## src/rtl/pipelined_rca.sv

```systemverilog
// Pipelined ripple-carry adder/subtractor. The WIDTH-bit carry chain is cut
// into STAGES equal chunks. Each stage ripples one chunk and registers the
// partial sum, the chunk carry-out and the operand bits still to be added.
//
// Handshake: a transfer happens on a rising edge where valid && ready are both
// high. Stage i loads whenever ready_i is high, with
// ready_i = !valid_i || ready_{i+1} and ready_STAGES = out_ready, so an empty
// stage always accepts (bubbles collapse) and a full stalled output holds.
module pipelined_rca #(
  parameter int WIDTH  = 64,
  parameter int STAGES = 4
) (
  input  logic             clk,
  input  logic             rst_n,
  input  logic             in_valid,
  output logic             in_ready,
  input  logic [WIDTH-1:0] a,
  input  logic [WIDTH-1:0] b,
  input  logic             c_in,
  input  logic             sub,
  output logic             out_valid,
  input  logic             out_ready,
  output logic [WIDTH-1:0] sum,
  output logic             c_out,
  output logic             overflow
);

  localparam int CHUNK = WIDTH / STAGES;

  if (STAGES < 1 || WIDTH < 2 || (WIDTH % STAGES) != 0) begin : g_bad_params
    $error("pipelined_rca: need WIDTH >= 2, STAGES >= 1 and STAGES dividing WIDTH");
  end

  // Stage registers
  logic [STAGES-1:0] valid_q, valid_d;
  logic [STAGES-1:0] carry_q, carry_d;
  logic [WIDTH-1:0]  sum_q [STAGES];
  logic [WIDTH-1:0]  sum_d [STAGES];
  logic [WIDTH-1:0]  a_q   [STAGES];
  logic [WIDTH-1:0]  a_d   [STAGES];
  logic [WIDTH-1:0]  b_q   [STAGES];
  logic [WIDTH-1:0]  b_d   [STAGES];
  logic              ovf_q, ovf_d;

  // Per-stage upstream view and ready chain
  logic [STAGES-1:0] up_valid;
  logic [STAGES-1:0] up_carry;
  logic [WIDTH-1:0]  up_a   [STAGES];
  logic [WIDTH-1:0]  up_b   [STAGES];
  logic [WIDTH-1:0]  up_sum [STAGES];
  logic [STAGES-1:0] stage_ready;
  logic              unused_operand_bits;

  // Ready chain: ready_i is high unless stages i..STAGES-1 are all valid and
  // the consumer stalls; this is the unrolled form of !valid_i || ready_{i+1}.
  always_comb begin : ready_comb
    logic all_valid;
    stage_ready = '0;
    for (int i = 0; i < STAGES; i++) begin
      all_valid = 1'b1;
      for (int j = i; j < STAGES; j++) begin
        all_valid = all_valid & valid_q[j];
      end
      stage_ready[i] = out_ready | ~all_valid;
    end
  end

  // Upstream data for each stage: the ports for stage 0, the previous register otherwise
  always_comb begin
    up_valid  = valid_q;
    up_carry  = carry_q;
    up_valid[0]  = in_valid;
    up_carry[0]  = sub | c_in;
    up_a[0]      = a;
    up_b[0]      = sub ? ~b : b;
    up_sum[0]    = '0;
    for (int i = 1; i < STAGES; i++) begin
      up_valid[i] = valid_q[i-1];
      up_carry[i] = carry_q[i-1];
      up_a[i]     = a_q[i-1];
      up_b[i]     = b_q[i-1];
      up_sum[i]   = sum_q[i-1];
    end
  end

  // Ripple chunk i of each stage and choose load or hold
  always_comb begin : stage_comb
    logic [CHUNK:0]   chunk_res;
    logic [WIDTH-1:0] new_sum;
    valid_d = valid_q;
    carry_d = carry_q;
    ovf_d   = ovf_q;
    for (int i = 0; i < STAGES; i++) begin
      sum_d[i] = sum_q[i];
      a_d[i]   = a_q[i];
      b_d[i]   = b_q[i];
      chunk_res = {1'b0, up_a[i][i*CHUNK +: CHUNK]}
                + {1'b0, up_b[i][i*CHUNK +: CHUNK]}
                + {{CHUNK{1'b0}}, up_carry[i]};
      new_sum = up_sum[i];
      new_sum[i*CHUNK +: CHUNK] = chunk_res[CHUNK-1:0];
      if (stage_ready[i]) begin
        valid_d[i] = up_valid[i];
      end
      // Data only moves with a real transaction, so idle stages keep their
      // contents and the outputs stay at zero after reset until a result lands.
      if (stage_ready[i] && up_valid[i]) begin
        sum_d[i]   = new_sum;
        carry_d[i] = chunk_res[CHUNK];
        a_d[i]     = up_a[i];
        b_d[i]     = up_b[i];
        if (i == STAGES - 1) begin
          ovf_d = (up_a[i][WIDTH-1] == up_b[i][WIDTH-1]) &&
                  (new_sum[WIDTH-1] != up_a[i][WIDTH-1]);
        end
      end
    end
  end

  // Stage registers with asynchronous clear
  always_ff @(posedge clk or negedge rst_n) begin
    if (!rst_n) begin
      valid_q <= '0;
      carry_q <= '0;
      ovf_q   <= 1'b0;
      for (int i = 0; i < STAGES; i++) begin
        sum_q[i] <= '0;
        a_q[i]   <= '0;
        b_q[i]   <= '0;
      end
    end else begin
      valid_q <= valid_d;
      carry_q <= carry_d;
      ovf_q   <= ovf_d;
      for (int i = 0; i < STAGES; i++) begin
        sum_q[i] <= sum_d[i];
        a_q[i]   <= a_d[i];
        b_q[i]   <= b_d[i];
      end
    end
  end

  // Operand bits already consumed by earlier chunks have no reader; fold them into one named sink
  always_comb begin
    unused_operand_bits = 1'b0;
    for (int i = 0; i < STAGES; i++) begin
      unused_operand_bits = unused_operand_bits ^ (^a_q[i]) ^ (^b_q[i]);
    end
  end

  assign in_ready  = stage_ready[0];
  assign out_valid = valid_q[STAGES-1];
  assign sum       = sum_q[STAGES-1];
  assign c_out     = carry_q[STAGES-1];
  assign overflow  = ovf_q;

endmodule

```

## config.mk

```make
export PLATFORM = ihp-sg13g2
export DESIGN_NAME = pipelined_rca
export DESIGN_NICKNAME = d
export VERILOG_FILES = /design/src/rtl/pipelined_rca.sv
export SDC_FILE = /design/constraint.sdc
export NUM_CORES = 1
export LEC_CHECK = 0
export BUFFER_PORTS_ARGS = -buffer_cell sg13g2_buf_2
export CORE_ASPECT_RATIO = 2
export CORE_UTILIZATION = 30
export CTS_CLUSTER_DIAMETER = 200
export DETAILED_ROUTE_END_ITERATION = 16
export PLACE_DENSITY = 0.47
export SLEW_MARGIN = 0
export SYNTH_ARGS = -nofsm -noshare
export SYNTH_HDL_FRONTEND = slang
export SYNTH_SLANG_ARGS = --single-unit
```

## constraint.sdc

```tcl
create_clock -name clk -period 2.2 [get_ports clk]
set_clock_uncertainty 0.05 [all_clocks]
set_input_delay 0.33 -clock clk [delete_from_list [all_inputs] [get_ports clk]]
set_output_delay 0.33 -clock clk [all_outputs]
set_load 0.05 [all_outputs]
```

After elaboration in Yosys (flattened, before gate mapping)
Index checks and enable logic that the tools add are counted.
- word-level logic and storage cells: 51
- bits of input ports: 134
- output and inout bits: 68
- register bits: 553
- $add $sub $neg: 8
- bitwise gates (word level): 16
- reductions and logical operators: 5
- mux-type cells: 1
- eq/ne operators: 2
- operator list (operator ; count):
    $add A16 B16 Y17 ; 4
    $add A17 B1 Y17 ; 4
    $mux W64 ; 1
    $not A64 Y64 ; 1
    $and A1 B1 Y1 ; 6
    $logic_and A1 B1 Y1 ; 5
    $or A1 B1 Y1 ; 5
    $not A1 Y1 ; 4
    $eq A1 B1 Y1 ; 1
    $ne A1 B1 Y1 ; 1

Longest topological paths before layout
Gate-level depths: netlist (run 1).
- depth in word-level cells: 6
- gate-level depth with buffers: 18
- depth with buffers taken out: 13

Worst setup path after synthesis (run 1)
OpenSTA, ideal clock, no wires.
- path type: input port to flip-flop
- from: input port b[0]
- to: register sum_q[207] (netlist name)
- stages on the path: 18
- arrival: 2.120 ns
- path buffers: 5
- required time: 2.028 ns
- setup time: 0.122 ns
- slack: -0.092 ns
- cell sequence: buf_16 > o21ai_1 > a21o_1 > a22oi_1 > or2_1 > buf_1 > nand3_1 > buf_4 > nand4_1 > buf_8 > nand4_1 > nand4_1 > a221oi_1 > buf_4 > nor4_1 > nor4_2 > xnor2_1 > o21ai_1
- cells in the longest elaborated chain, start to end: 4
- ends and longest elaborated chain (what ; RTL line ; text):
    start, declared ; 18 ; input logic [WIDTH-1:0] b,
    $not A64 Y64 ; 75 ; up_b[0] = sub ? ~b : b;
    $mux W64 (*) ; 75 ;
    $add A16 B16 Y17 (*) ; 98 ; + {1'b0, up_b[i][i*CHUNK +: CHUNK]}
    $add A17 B1 Y17 (*) ; 99 ; + {{CHUNK{1'b0}}, up_carry[i]};
    end signal, assigned by index ; 136 ; sum_q[i] <= sum_d[i];
    end, declared ; 37 ; logic [WIDTH-1:0] sum_q [STAGES];
Mark *: on every way between the ends. The rest lies on a longest branch, timed or not.
A chain may end at the register's enable or synchronous reset.

Final worst setup path (run 1)
- from: input port b[0]
- to: register sum_q[206] (netlist name)
The elaborated chain is that of the path after synthesis.

==> impl_metrics.csv, run 1 <==
group,metric,value,unit
status,status,"complete, but fails checks",
status,violations,"negative setup slack",
floorplanning,io_pins,202,
setup_path,required,2.31,ns
floorplanning,coreArea,110000,um2
clock_tree,clock_path_buffers,3,
setup_path,path_max_fanout,4,
yosys,ys_ff_latch,361,
clock_tree,cts_sinks,361,
timing,setup_viol,6,
clock_tree,htree_levels,3,
floorplanning,dieArea,138000,um2
routing,drc_errors,0,
clock_tree,cts_root_buffer,"buf_16",
placement,dp_slack,-0.324,ns
timing,min_period,2.23,ns
yosys,synth_most_common_cell,"dfrbpq_1",
floorplanning,num_rows,124,
yosys,synth_top_area_share,52.7,%
placement,routabilityCongestion,0.489,
setup_path,crit_family,"simple AND/OR/NAND/NOR gates",
power,p_comb_share,24.1,%
yosys,avgSynthCellArea,19.0,um2
power,clkPwrFrac,23.7,%
setup_path,endpoint_kind,"register",
placement,place_area,35200,um2
timing,hold_violations,0,
floorplanning,start_util,30.4,%
power,swShare,24.9,%
global_routing,antenna_found_initial,0,
timing,timing.fmax,448,MHz
setup_path,crit_type,"in2reg",
clock_tree,numCtsBuffers,55,
global_routing,grt_pass1_vias,12924,
yosys,synth_commonest_cells,"dfrbpq_1, mux2_1, buf_1",
power,p_int,18400,uW
timing,relSlewSlack,84.2,%
global_routing,grt_start_max_net_pins,9,
layout,diodes,0,
routing,drt_pre_antenna_iters,4,
timing,fin_crit_sh,101,%
routing,drt_iter0_markers,518,
yosys,yosysSeqAreaShare,52.7,%
layout,design_area,38400,um2
global_routing,grt.total_usage,5.81,%
yosys,yosysTopAreaCell,"dfrbpq_1",
global_routing,grt_pass1_wl,92900,um
power,p_sw,6120,uW
yosys,synth-main-ff-cell,"dfrbpq_1",
timing,layout_setup_ws,-0.0330,ns
placement,io_buffers,201,
routing,routed_via_density,5.92,
setup_path,cp-start-kind,"input port",
routing,ant_nets,0,
clock_tree,cts_tree,"done",
setup_path,ff2ff_setup_slack,-0.02,ns
yosys,synth.area.top_cells,"dfrbpq_1, mux2_1, xnor2_1, o21ai_1, buf_1",
clock_tree,cts.clk_slew.worst_paths,0.03,ns
routing,num_vias,12377,
clock_tree,clk_latency,0.28,ns
layout,area_growth,14.5,%
yosys,synthCells,1765,
layout,fillers,6985,
job,max-cap-violations,0,
timing,drv_fanout,0,
timing,drv_slew,0,
layout,layout.nets,2223,
placement,place_hpwl,48400,um
timing,holdWs,0.163,ns
global_routing,gr-total-overflow,0,
floorplanning,die_width,271,um
yosys,synth_nets,1899,
power,pwr-share-seq,52.2,%
timing,worstMarginPinSlew,0.397,ns
timing,rsz0062_at_grt,"true",
setup_path,critPathBufInv,5,
power,irDropWorstVdd,9990,uV
clock_tree,hold_buffers,0,
routing,wl_per_cell,29.6,um
layout,drive_above_1_share,17.4,%
timing,tns,-0.116,ns
floorplanning,well_tap_count,0,
power,powerDensity,640,nW/um2
setup_path,worstPathArrival,2.34,ns
layout,final_util,34.7,%
setup_path,slowest_stage,"nand4_1",
power,p_leak,4.75,uW
yosys,yosysWarnings,1,
routing,finalWirelength,61900,um
yosys,synth_area,33500,um2
floorplanning,die_h,508,um
setup_path,worstPathCellList,"buf_16 > buf_1 > a22oi_1 > buf_1 > a21oi_1 > nor3_1 > nor3_1 > nand4_1 > nand4_1 > buf_1 > a21oi_1 > o21ai_1 > nand4_1 > nand4_1 > buf_1 > xnor2_1 > o21ai_1",
yosys,ys_types,42,
hold_path,holdCritPathClass,"in2reg",
setup_path,worst_path_largest_cell_delay,0.27,ns
==> layout by cell type (no fill, tap or decap), drive strengths merged, types with 22 or more instances in the layout <==
master,synthesis,layout
xnor2,150,150
mux2,235,235
a21oi,45,45
buf,257,582
o21ai,188,188
nor3,22,22
nor2,67,67
dfrbpq,361,361
nand2,172,172
nand2b,25,25
xor2,36,36
inv,33,34
a21o,23,23
==> final timing paths <==
path / from / cells past startpoint / endpoint
hold / removal: in_valid / 2 / valid_q[0]
setup reg to reg: carry_q[2] / 18 / overflow
min in group asynchronous: rst_n / 1 / sum[61]
setup / recovery: b[0] / 17 / sum_q[206]
max in group asynchronous: rst_n / 5 / b_q[218]
hold reg to reg: sum[54] / 2 / sum[54]
==> routing by layer <==
layer   wire (um)  global-route usage [%]  up-vias
Metal5          2                       0        -
Metal4       1060                   0.110        2
Metal3      24900                    8.52      138
Metal2      35900                    15.2     5433
Metal1          -                       -     6804
==> worst register-to-register path, delay by kind of cell (launching register included) <==
family                 cells  stage delay (ns)
flip-flops                 1             0.20
AO/OA/AOI/OAI              8             0.74
buffers and inverters      5             0.58
AND/OR/NAND/NOR            5             0.53
==> per-stage QoR <==
stage,cells,total power [uW]
floorplan,1765,17200
finish,2091,24600
detailed placement,1985,18700
global route,2091,25800
CTS,2066,24800
global placement,1985,18700
==> registers in the layout, indices dropped and copies added (netlist names) <==
name and cells:
a_q 96, b_q 96, carry_q 4, overflow 1, stage_comb.new_sum 48, sum 64
sum_q 48, valid_q 4
==> final cells by class <==
cell class | instances | area, um2 | share of cell area [%]
clock buffer | 58 | 2630 | 6.85
multi-input combinational | 1114 | 13300 | 34.8
sequential | 361 | 17700 | 46.1
inverter | 33 | 212 | 0.553
timing repair buffer | 524 | 4490 | 11.7
clock inverter | 1 | 5.44 | 0.0142
==> power groups by stage <==
stage	sequential, uW	clock (uW)	combinational (uW)
after global routing	13100	6180	6510
after CTS	12900	5940	5930
after detailed placement	12900	0	5810
after global placement	12900	0	5750
after floorplan	12400	0	4830
final	12800	5810	5930
==> repair_timing <==
action                                 CTS  global route
resized for setup                        5            30
setup buffers                           22            30
gates cloned                             0             0
setup endpoints to repair                5            20
pin swaps                                7            57
endpoints found under the hold margin    0             0
==> logic make-up (layout without fill, tap and decap cells) <==
logic type | Yosys count | in the layout | synth area share [%]
simple gates | 412 | 412 | 10.5
compound gates | 281 | 281 | 8.15
flops | 361 | 361 | 52.7
buf+inv | 290 | 616 | 7.84
mux | 235 | 235 | 12.7
xor+xnor | 186 | 186 | 8.05
Note: power is estimated with default switching activity, not from simulation.
==> run 2: changes to the inputs <==
--- a/config.mk
+++ b/config.mk
@@ -7,10 +7,12 @@
 export LEC_CHECK = 0
 export BUFFER_PORTS_ARGS = -buffer_cell sg13g2_buf_2
 export CORE_ASPECT_RATIO = 2
+export CORE_MARGIN = 20
 export CORE_UTILIZATION = 30
 export CTS_CLUSTER_DIAMETER = 200
 export DETAILED_ROUTE_END_ITERATION = 16
 export PLACE_DENSITY = 0.47
+export RECOVER_POWER = 25
 export SLEW_MARGIN = 0
 export SYNTH_ARGS = -nofsm -noshare
 export SYNTH_HDL_FRONTEND = slang
==> run 2 against run 1 <==
Effect of this change: the run still ends with negative setup slack unresolved; combinational power down 2%; total power is 0.32% lower; hold slack gained 0.0054 ns; clock power about the same; fmax barely moved; die area up 2.8%; worst setup slack improved by 0.0013 ns; critical endpoint unchanged; largest cell class unchanged.
==> impl_metrics.csv, run 2 (same netlist as run 1, synthesis figures left out) <==
group,metric,value,unit
layout,layout.nets,2188,
clock_tree,cts.clk_slew.worst_paths,0.03,ns
setup_path,worstPathArrival,2.34,ns
clock_tree,hold_buffers,0,
floorplanning,die_width,276,um
timing,rsz0062_at_grt,"true",
floorplanning,coreArea,111000,um2
placement,place_hpwl,50300,um
clock_tree,clock_path_buffers,3,
global_routing,gr-total-overflow,0,
timing,tns,-0.0686,ns
layout,drive_above_1_share,17.4,%
clock_tree,clk_latency,0.29,ns
setup_path,worstPathCellList,"buf_16 > buf_16 > nor2b_2 > o21ai_1 > a221oi_1 > nor3_2 > nand4_1 > buf_2 > nand4_1 > buf_1 > a21oi_1 > o21ai_1 > buf_2 > nand4_1 > nand4_1 > buf_2 > buf_1 > xnor2_1 > o21ai_1",
setup_path,slowest_stage,"a221oi_1",
power,irDropWorstVdd,7160,uV
setup_path,required,2.31,ns
floorplanning,io_pins,202,
setup_path,crit_type,"in2reg",
routing,drt_pre_antenna_iters,4,
layout,diodes,0,
setup_path,endpoint_kind,"register",
clock_tree,numCtsBuffers,55,
power,p_leak,4.78,uW
setup_path,ff2ff_setup_slack,0.06,ns
clock_tree,htree_levels,3,
routing,routed_via_density,6.04,
setup_path,cp-start-kind,"input port",
setup_path,endpoint,"sum_q[206]",
layout,area_growth,13.9,%
setup_path,path_max_fanout,4,
timing,min_period,2.23,ns
timing,hold_violations,0,
floorplanning,die_h,513,um
clock_tree,cts_root_buffer,"buf_16",
timing,drv_fanout,0,
global_routing,grt_start_max_net_pins,9,
routing,ant_nets,0,
placement,place_inst,1974,
setup_path,crit_top_cell,"nand4_1",
status,status,"complete, but fails checks",
setup_path,worst_path_largest_cell_delay,0.27,ns
routing,drc_errors,0,
global_routing,grt_pass1_wl,96000,um
timing,fin_crit_sh,101,%
status,violations,"negative setup slack",
clock_tree,cts_sinks,361,
global_routing,grt_pass1_vias,13098,
routing,wl_per_cell,31.0,um
routing,drt_iter0_markers,536,
layout,final_common_cell,"dfrbpq_1",
job,max-cap-violations,0,
hold_path,holdCritPathClass,"in2reg",
timing,relSlewSlack,75.0,%
floorplanning,well_tap_count,0,
timing,layout_setup_ws,-0.0317,ns
timing,drv_slew,0,
timing,worstMarginPinSlew,0.627,ns
setup_path,reg2reg_to,"overflow",
layout,stdcell_count,2056,
global_routing,grt.total_usage,5.86,%
power,powerDensity,641,nW/um2
setup_path,reg2reg_depth,16,
floorplanning,dieArea,142000,um2
setup_path,r2r-start,"carry_q[2]",
placement,io_buffers,201,
floorplanning,num_rows,124,
placement,dp_slack,-0.316,ns
global_routing,antenna_found_initial,0,
routing,finalWirelength,63700,um
timing,setup_viol,3,
placement,routabilityCongestion,0.517,
clock_tree,cts_tree,"done",
timing,timing.fmax,448,MHz
floorplanning,start_util,30.3,%
layout,final_cell_mix,"dfrbpq_1, buf_1, mux2_1",
setup_path,crit_start,"a[0]",
routing,num_vias,12423,
[run 2: changes by cell type in the layout (fill, tap and decap cells not counted), sizes merged]
cell | previous run | this run
buf | 582 | 547
[run 2: worst max-delay path, delay by kind of cell]
kind,cells,cell delay [ns]
AOI/OAI and AO/OA,5,0.61
and+or+nand+nor,6,0.65
xor gates and xnor gates,1,0.09
buffers and inverters,7,0.67
[run 2: report_power, final]
| group | switching [uW] | internal (uW) |
|---|---|---|
| Clock | 1990 | 3830 |
| Sequential | 997 | 11800 |
| Combinational | 3130 | 2700 |
[run 2: final cells by class]
| type | count | area (um2) |
|---|---|---|
| Inverter | 33 | 210 |
| Sequential cell | 361 | 17700 |
| Multi-Input combinational cell | 1114 | 13400 |
| Clock inverter | 1 | 5.44 |
| Timing Repair Buffer | 489 | 4300 |
| Fill cell | 7033 | 72500 |
| Clock buffer | 58 | 2630 |
[run 2: through the flow]
step,total power (uW),hold slack (ns),util (%),area (um2)
2_1_floorplan,17200,0.210,-,33600
4_1_cts,24700,0.109,34.3,37900
5_1_grt,25700,0.106,34.5,38200
3_5_place_dp,18700,0.225,31.8,35200
3_3_place_gp,18600,0.221,31.8,35200
6_report,24500,0.169,34.5,38200
[run 2: how the worst min path moves through the flow]
| stage | start | to | cells past startpoint |
|---|---|---|---|
| 6_report | in_valid | valid_q[0] | 2 |
| 5_1_grt | a[54] | a_q[246] | 2 |
| 4_1_cts | in_valid | valid_q[0] | 2 |
| 3_5_place_dp | a_q[181] | a_q[117] | 2 |
| 3_3_place_gp | sum[53] | sum[53] | 2 |
| 2_1_floorplan | sum[54] | sum[54] | 2 |
[run 2: layer usage]
layer / track usage, % / part of all wire [%] / wire length, um
Metal2: 15.6 / 58 / 37200
Metal3: 8.53 / 40 / 25700
Metal4: 0.0628 / 1.3 / 807
Metal5: 0 / 0 / 0
[run 2: timing repair]
action | CTS | global route
setup buffers | 5 | 19
pin swaps | 7 | 46
gates resized for setup | 10 | 25
setup endpoints to repair | 8 | 15
==> run 3: changes to the inputs <==
--- a/config.mk
+++ b/config.mk
@@ -13,6 +13,7 @@
 export DETAILED_ROUTE_END_ITERATION = 16
 export PLACE_DENSITY = 0.47
 export RECOVER_POWER = 25
+export SKIP_CTS_REPAIR_TIMING = 1
 export SLEW_MARGIN = 0
 export SYNTH_ARGS = -nofsm -noshare
 export SYNTH_HDL_FRONTEND = slang
==> run 3 against run 2 <==
Effect of this change: the flow still finishes with violations (negative setup slack); sequential share of layout area is essentially flat; clock power hardly changed; cell area fell by 0.13%; sequential power hardly changed; worst setup slack worse by 0.011 ns; cell count shrank 0.24%; register-to-register slack is essentially flat; hold slack about the same; utilization is essentially flat; global-route usage about the same; fmax down 0.49%; largest cell class unchanged; largest power group unchanged.
==> impl_metrics.csv, run 3 (same netlist as run 1, synthesis figures left out) <==
group,metric,value,unit
timing,min_period,2.24,ns
routing,drt_pre_antenna_iters,4,
setup_path,crit_family,"buffers and inverters",
power,p_leak,4.78,uW
timing,relSlewSlack,75.5,%
clock_tree,numCtsBuffers,55,
layout,final_cell_mix,"dfrbpq_1, buf_1, mux2_1",
setup_path,crit_type,"in2reg",
global_routing,gr-total-overflow,0,
floorplanning,dieArea,142000,um2
routing,top_layer,"Metal4",
layout,area_growth,13.8,%
routing,ant_nets,0,
routing,metal4_length,862,um
setup_path,crit_top_cell,"nand4_1",
timing,drv_slew,0,
setup_path,required,2.31,ns
floorplanning,die_width,276,um
clock_tree,clock_path_buffers,3,
routing,drt_iter0_markers,464,
layout,diodes,0,
layout,final_common_cell,"dfrbpq_1",
clock_tree,cts_tree,"done",
placement,routabilityCongestion,0.517,
timing,holdWs,0.169,ns
setup_path,critPathBufInv,7,
routing,routed_via_density,6.04,
routing,metal2_length,37200,um
status,violations,"negative setup slack",
floorplanning,io_pins,202,
setup_path,endpoint_kind,"register",
power,powerDensity,641,nW/um2
routing,metal3_length,25700,um
routing,drc_errors,0,
status,status,"complete, but fails checks",
timing,fin_crit_sh,102,%
routing,wl_per_cell,31.1,um
setup_path,worst_path_largest_cell_delay,0.28,ns
timing,timing.fmax,446,MHz
global_routing,grt.total_usage,5.86,%
routing,num_vias,12379,
hold_path,holdCritPathClass,"in2reg",
floorplanning,start_util,30.3,%
global_routing,antenna_found_initial,0,
global_routing,grt_start_max_net_pins,9,
setup_path,worstPathCellList,"buf_16 > buf_16 > nor2b_2 > o21ai_1 > a221oi_1 > nor3_2 > nand4_1 > buf_2 > nand4_1 > buf_1 > a21oi_1 > o21ai_1 > buf_2 > nand4_1 > nand4_1 > buf_2 > buf_1 > xnor2_1 > o21ai_1",
clock_tree,htree_levels,3,
placement,dp_slack,-0.316,ns
floorplanning,die_h,513,um
layout,layout.nets,2183,
routing,finalWirelength,63800,um
layout,fillers,7038,
layout,drive_above_1_share,17.2,%
clock_tree,cts_sinks,361,
floorplanning,coreArea,111000,um2
setup_path,path_max_fanout,4,
timing,setup_viol,3,
timing,rsz0062_at_grt,"true",
timing,worstMarginPinSlew,0.614,ns
job,max-cap-violations,0,
floorplanning,well_tap_count,0,
setup_path,slowest_stage,"a221oi_1",
timing,layout_setup_ws,-0.0427,ns
setup_path,cp-start-kind,"input port",
placement,io_buffers,201,
clock_tree,clk_latency,0.29,ns
timing,hold_violations,0,
power,irDropWorstVdd,7160,uV
timing,drv_fanout,0,
power,design_power_total,24500,uW
placement,place_hpwl,50300,um
clock_tree,cts_root_buffer,"buf_16",
global_routing,grt_pass1_vias,13077,
global_routing,grt_pass1_wl,95900,um
setup_path,worstPathArrival,2.35,ns
floorplanning,num_rows,124,
clock_tree,cts.clk_slew.worst_paths,0.03,ns
## run 3: path summary, 6_finish.rpt
kind,start,cells after the start,slack (ns),endpoint
min reg2reg,sum[57],2,0.23,sum[57]
max in group asynchronous,rst_n,5,0.69,b_q[186]
min,in_valid,2,0.17,valid_q[0]
max,a[0],19,-0.04,sum_q[206]
min in group asynchronous,rst_n,1,0.39,a_q[120]
max reg2reg,carry_q[2],16,0.07,overflow
## run 3: through the flow
| stage | cells | TNS [ns] | area [um2] | util, % |
|---|---|---|---|---|
| 6_report | 2051 | -0.108 | 38200 | 34.5 |
| 4_1_cts | 2033 | -0.874 | 37800 | 34.2 |
| 5_1_grt | 2051 | -0.760 | 38200 | 34.5 |
| 3_5_place_dp | 1974 | -2.56 | 35200 | 31.8 |
| 3_3_place_gp | 1974 | -1.78 | 35200 | 31.8 |
| 2_1_floorplan | 1765 | -0.0611 | 33600 | - |
## run 3: area by class of cell
| type | instances | area (um2) | share of cell area [%] |
|---|---|---|---|
| multi-input cells | 1114 | 13400 | 35.0 |
| inverters | 33 | 210 | 0.552 |
| clock buffers | 58 | 2630 | 6.89 |
| repair buffers | 484 | 4260 | 11.2 |
| flip-flops and latches | 361 | 17700 | 46.4 |
| clock inverters | 1 | 5.44 | 0.0143 |
## run 3: where the power goes
| group | switching [uW] | internal (uW) |
|---|---|---|
| Sequential | 999 | 11800 |
| Clock | 1980 | 3830 |
| Combinational | 3120 | 2680 |
| Total | 6100 | 18400 |
## run 3: per-layer routing
layer   up-vias  track usage, %
Metal1     6725               -
Metal2     5540            15.6
Metal3      114            8.52
Metal4        0          0.0628
Metal5        -               0
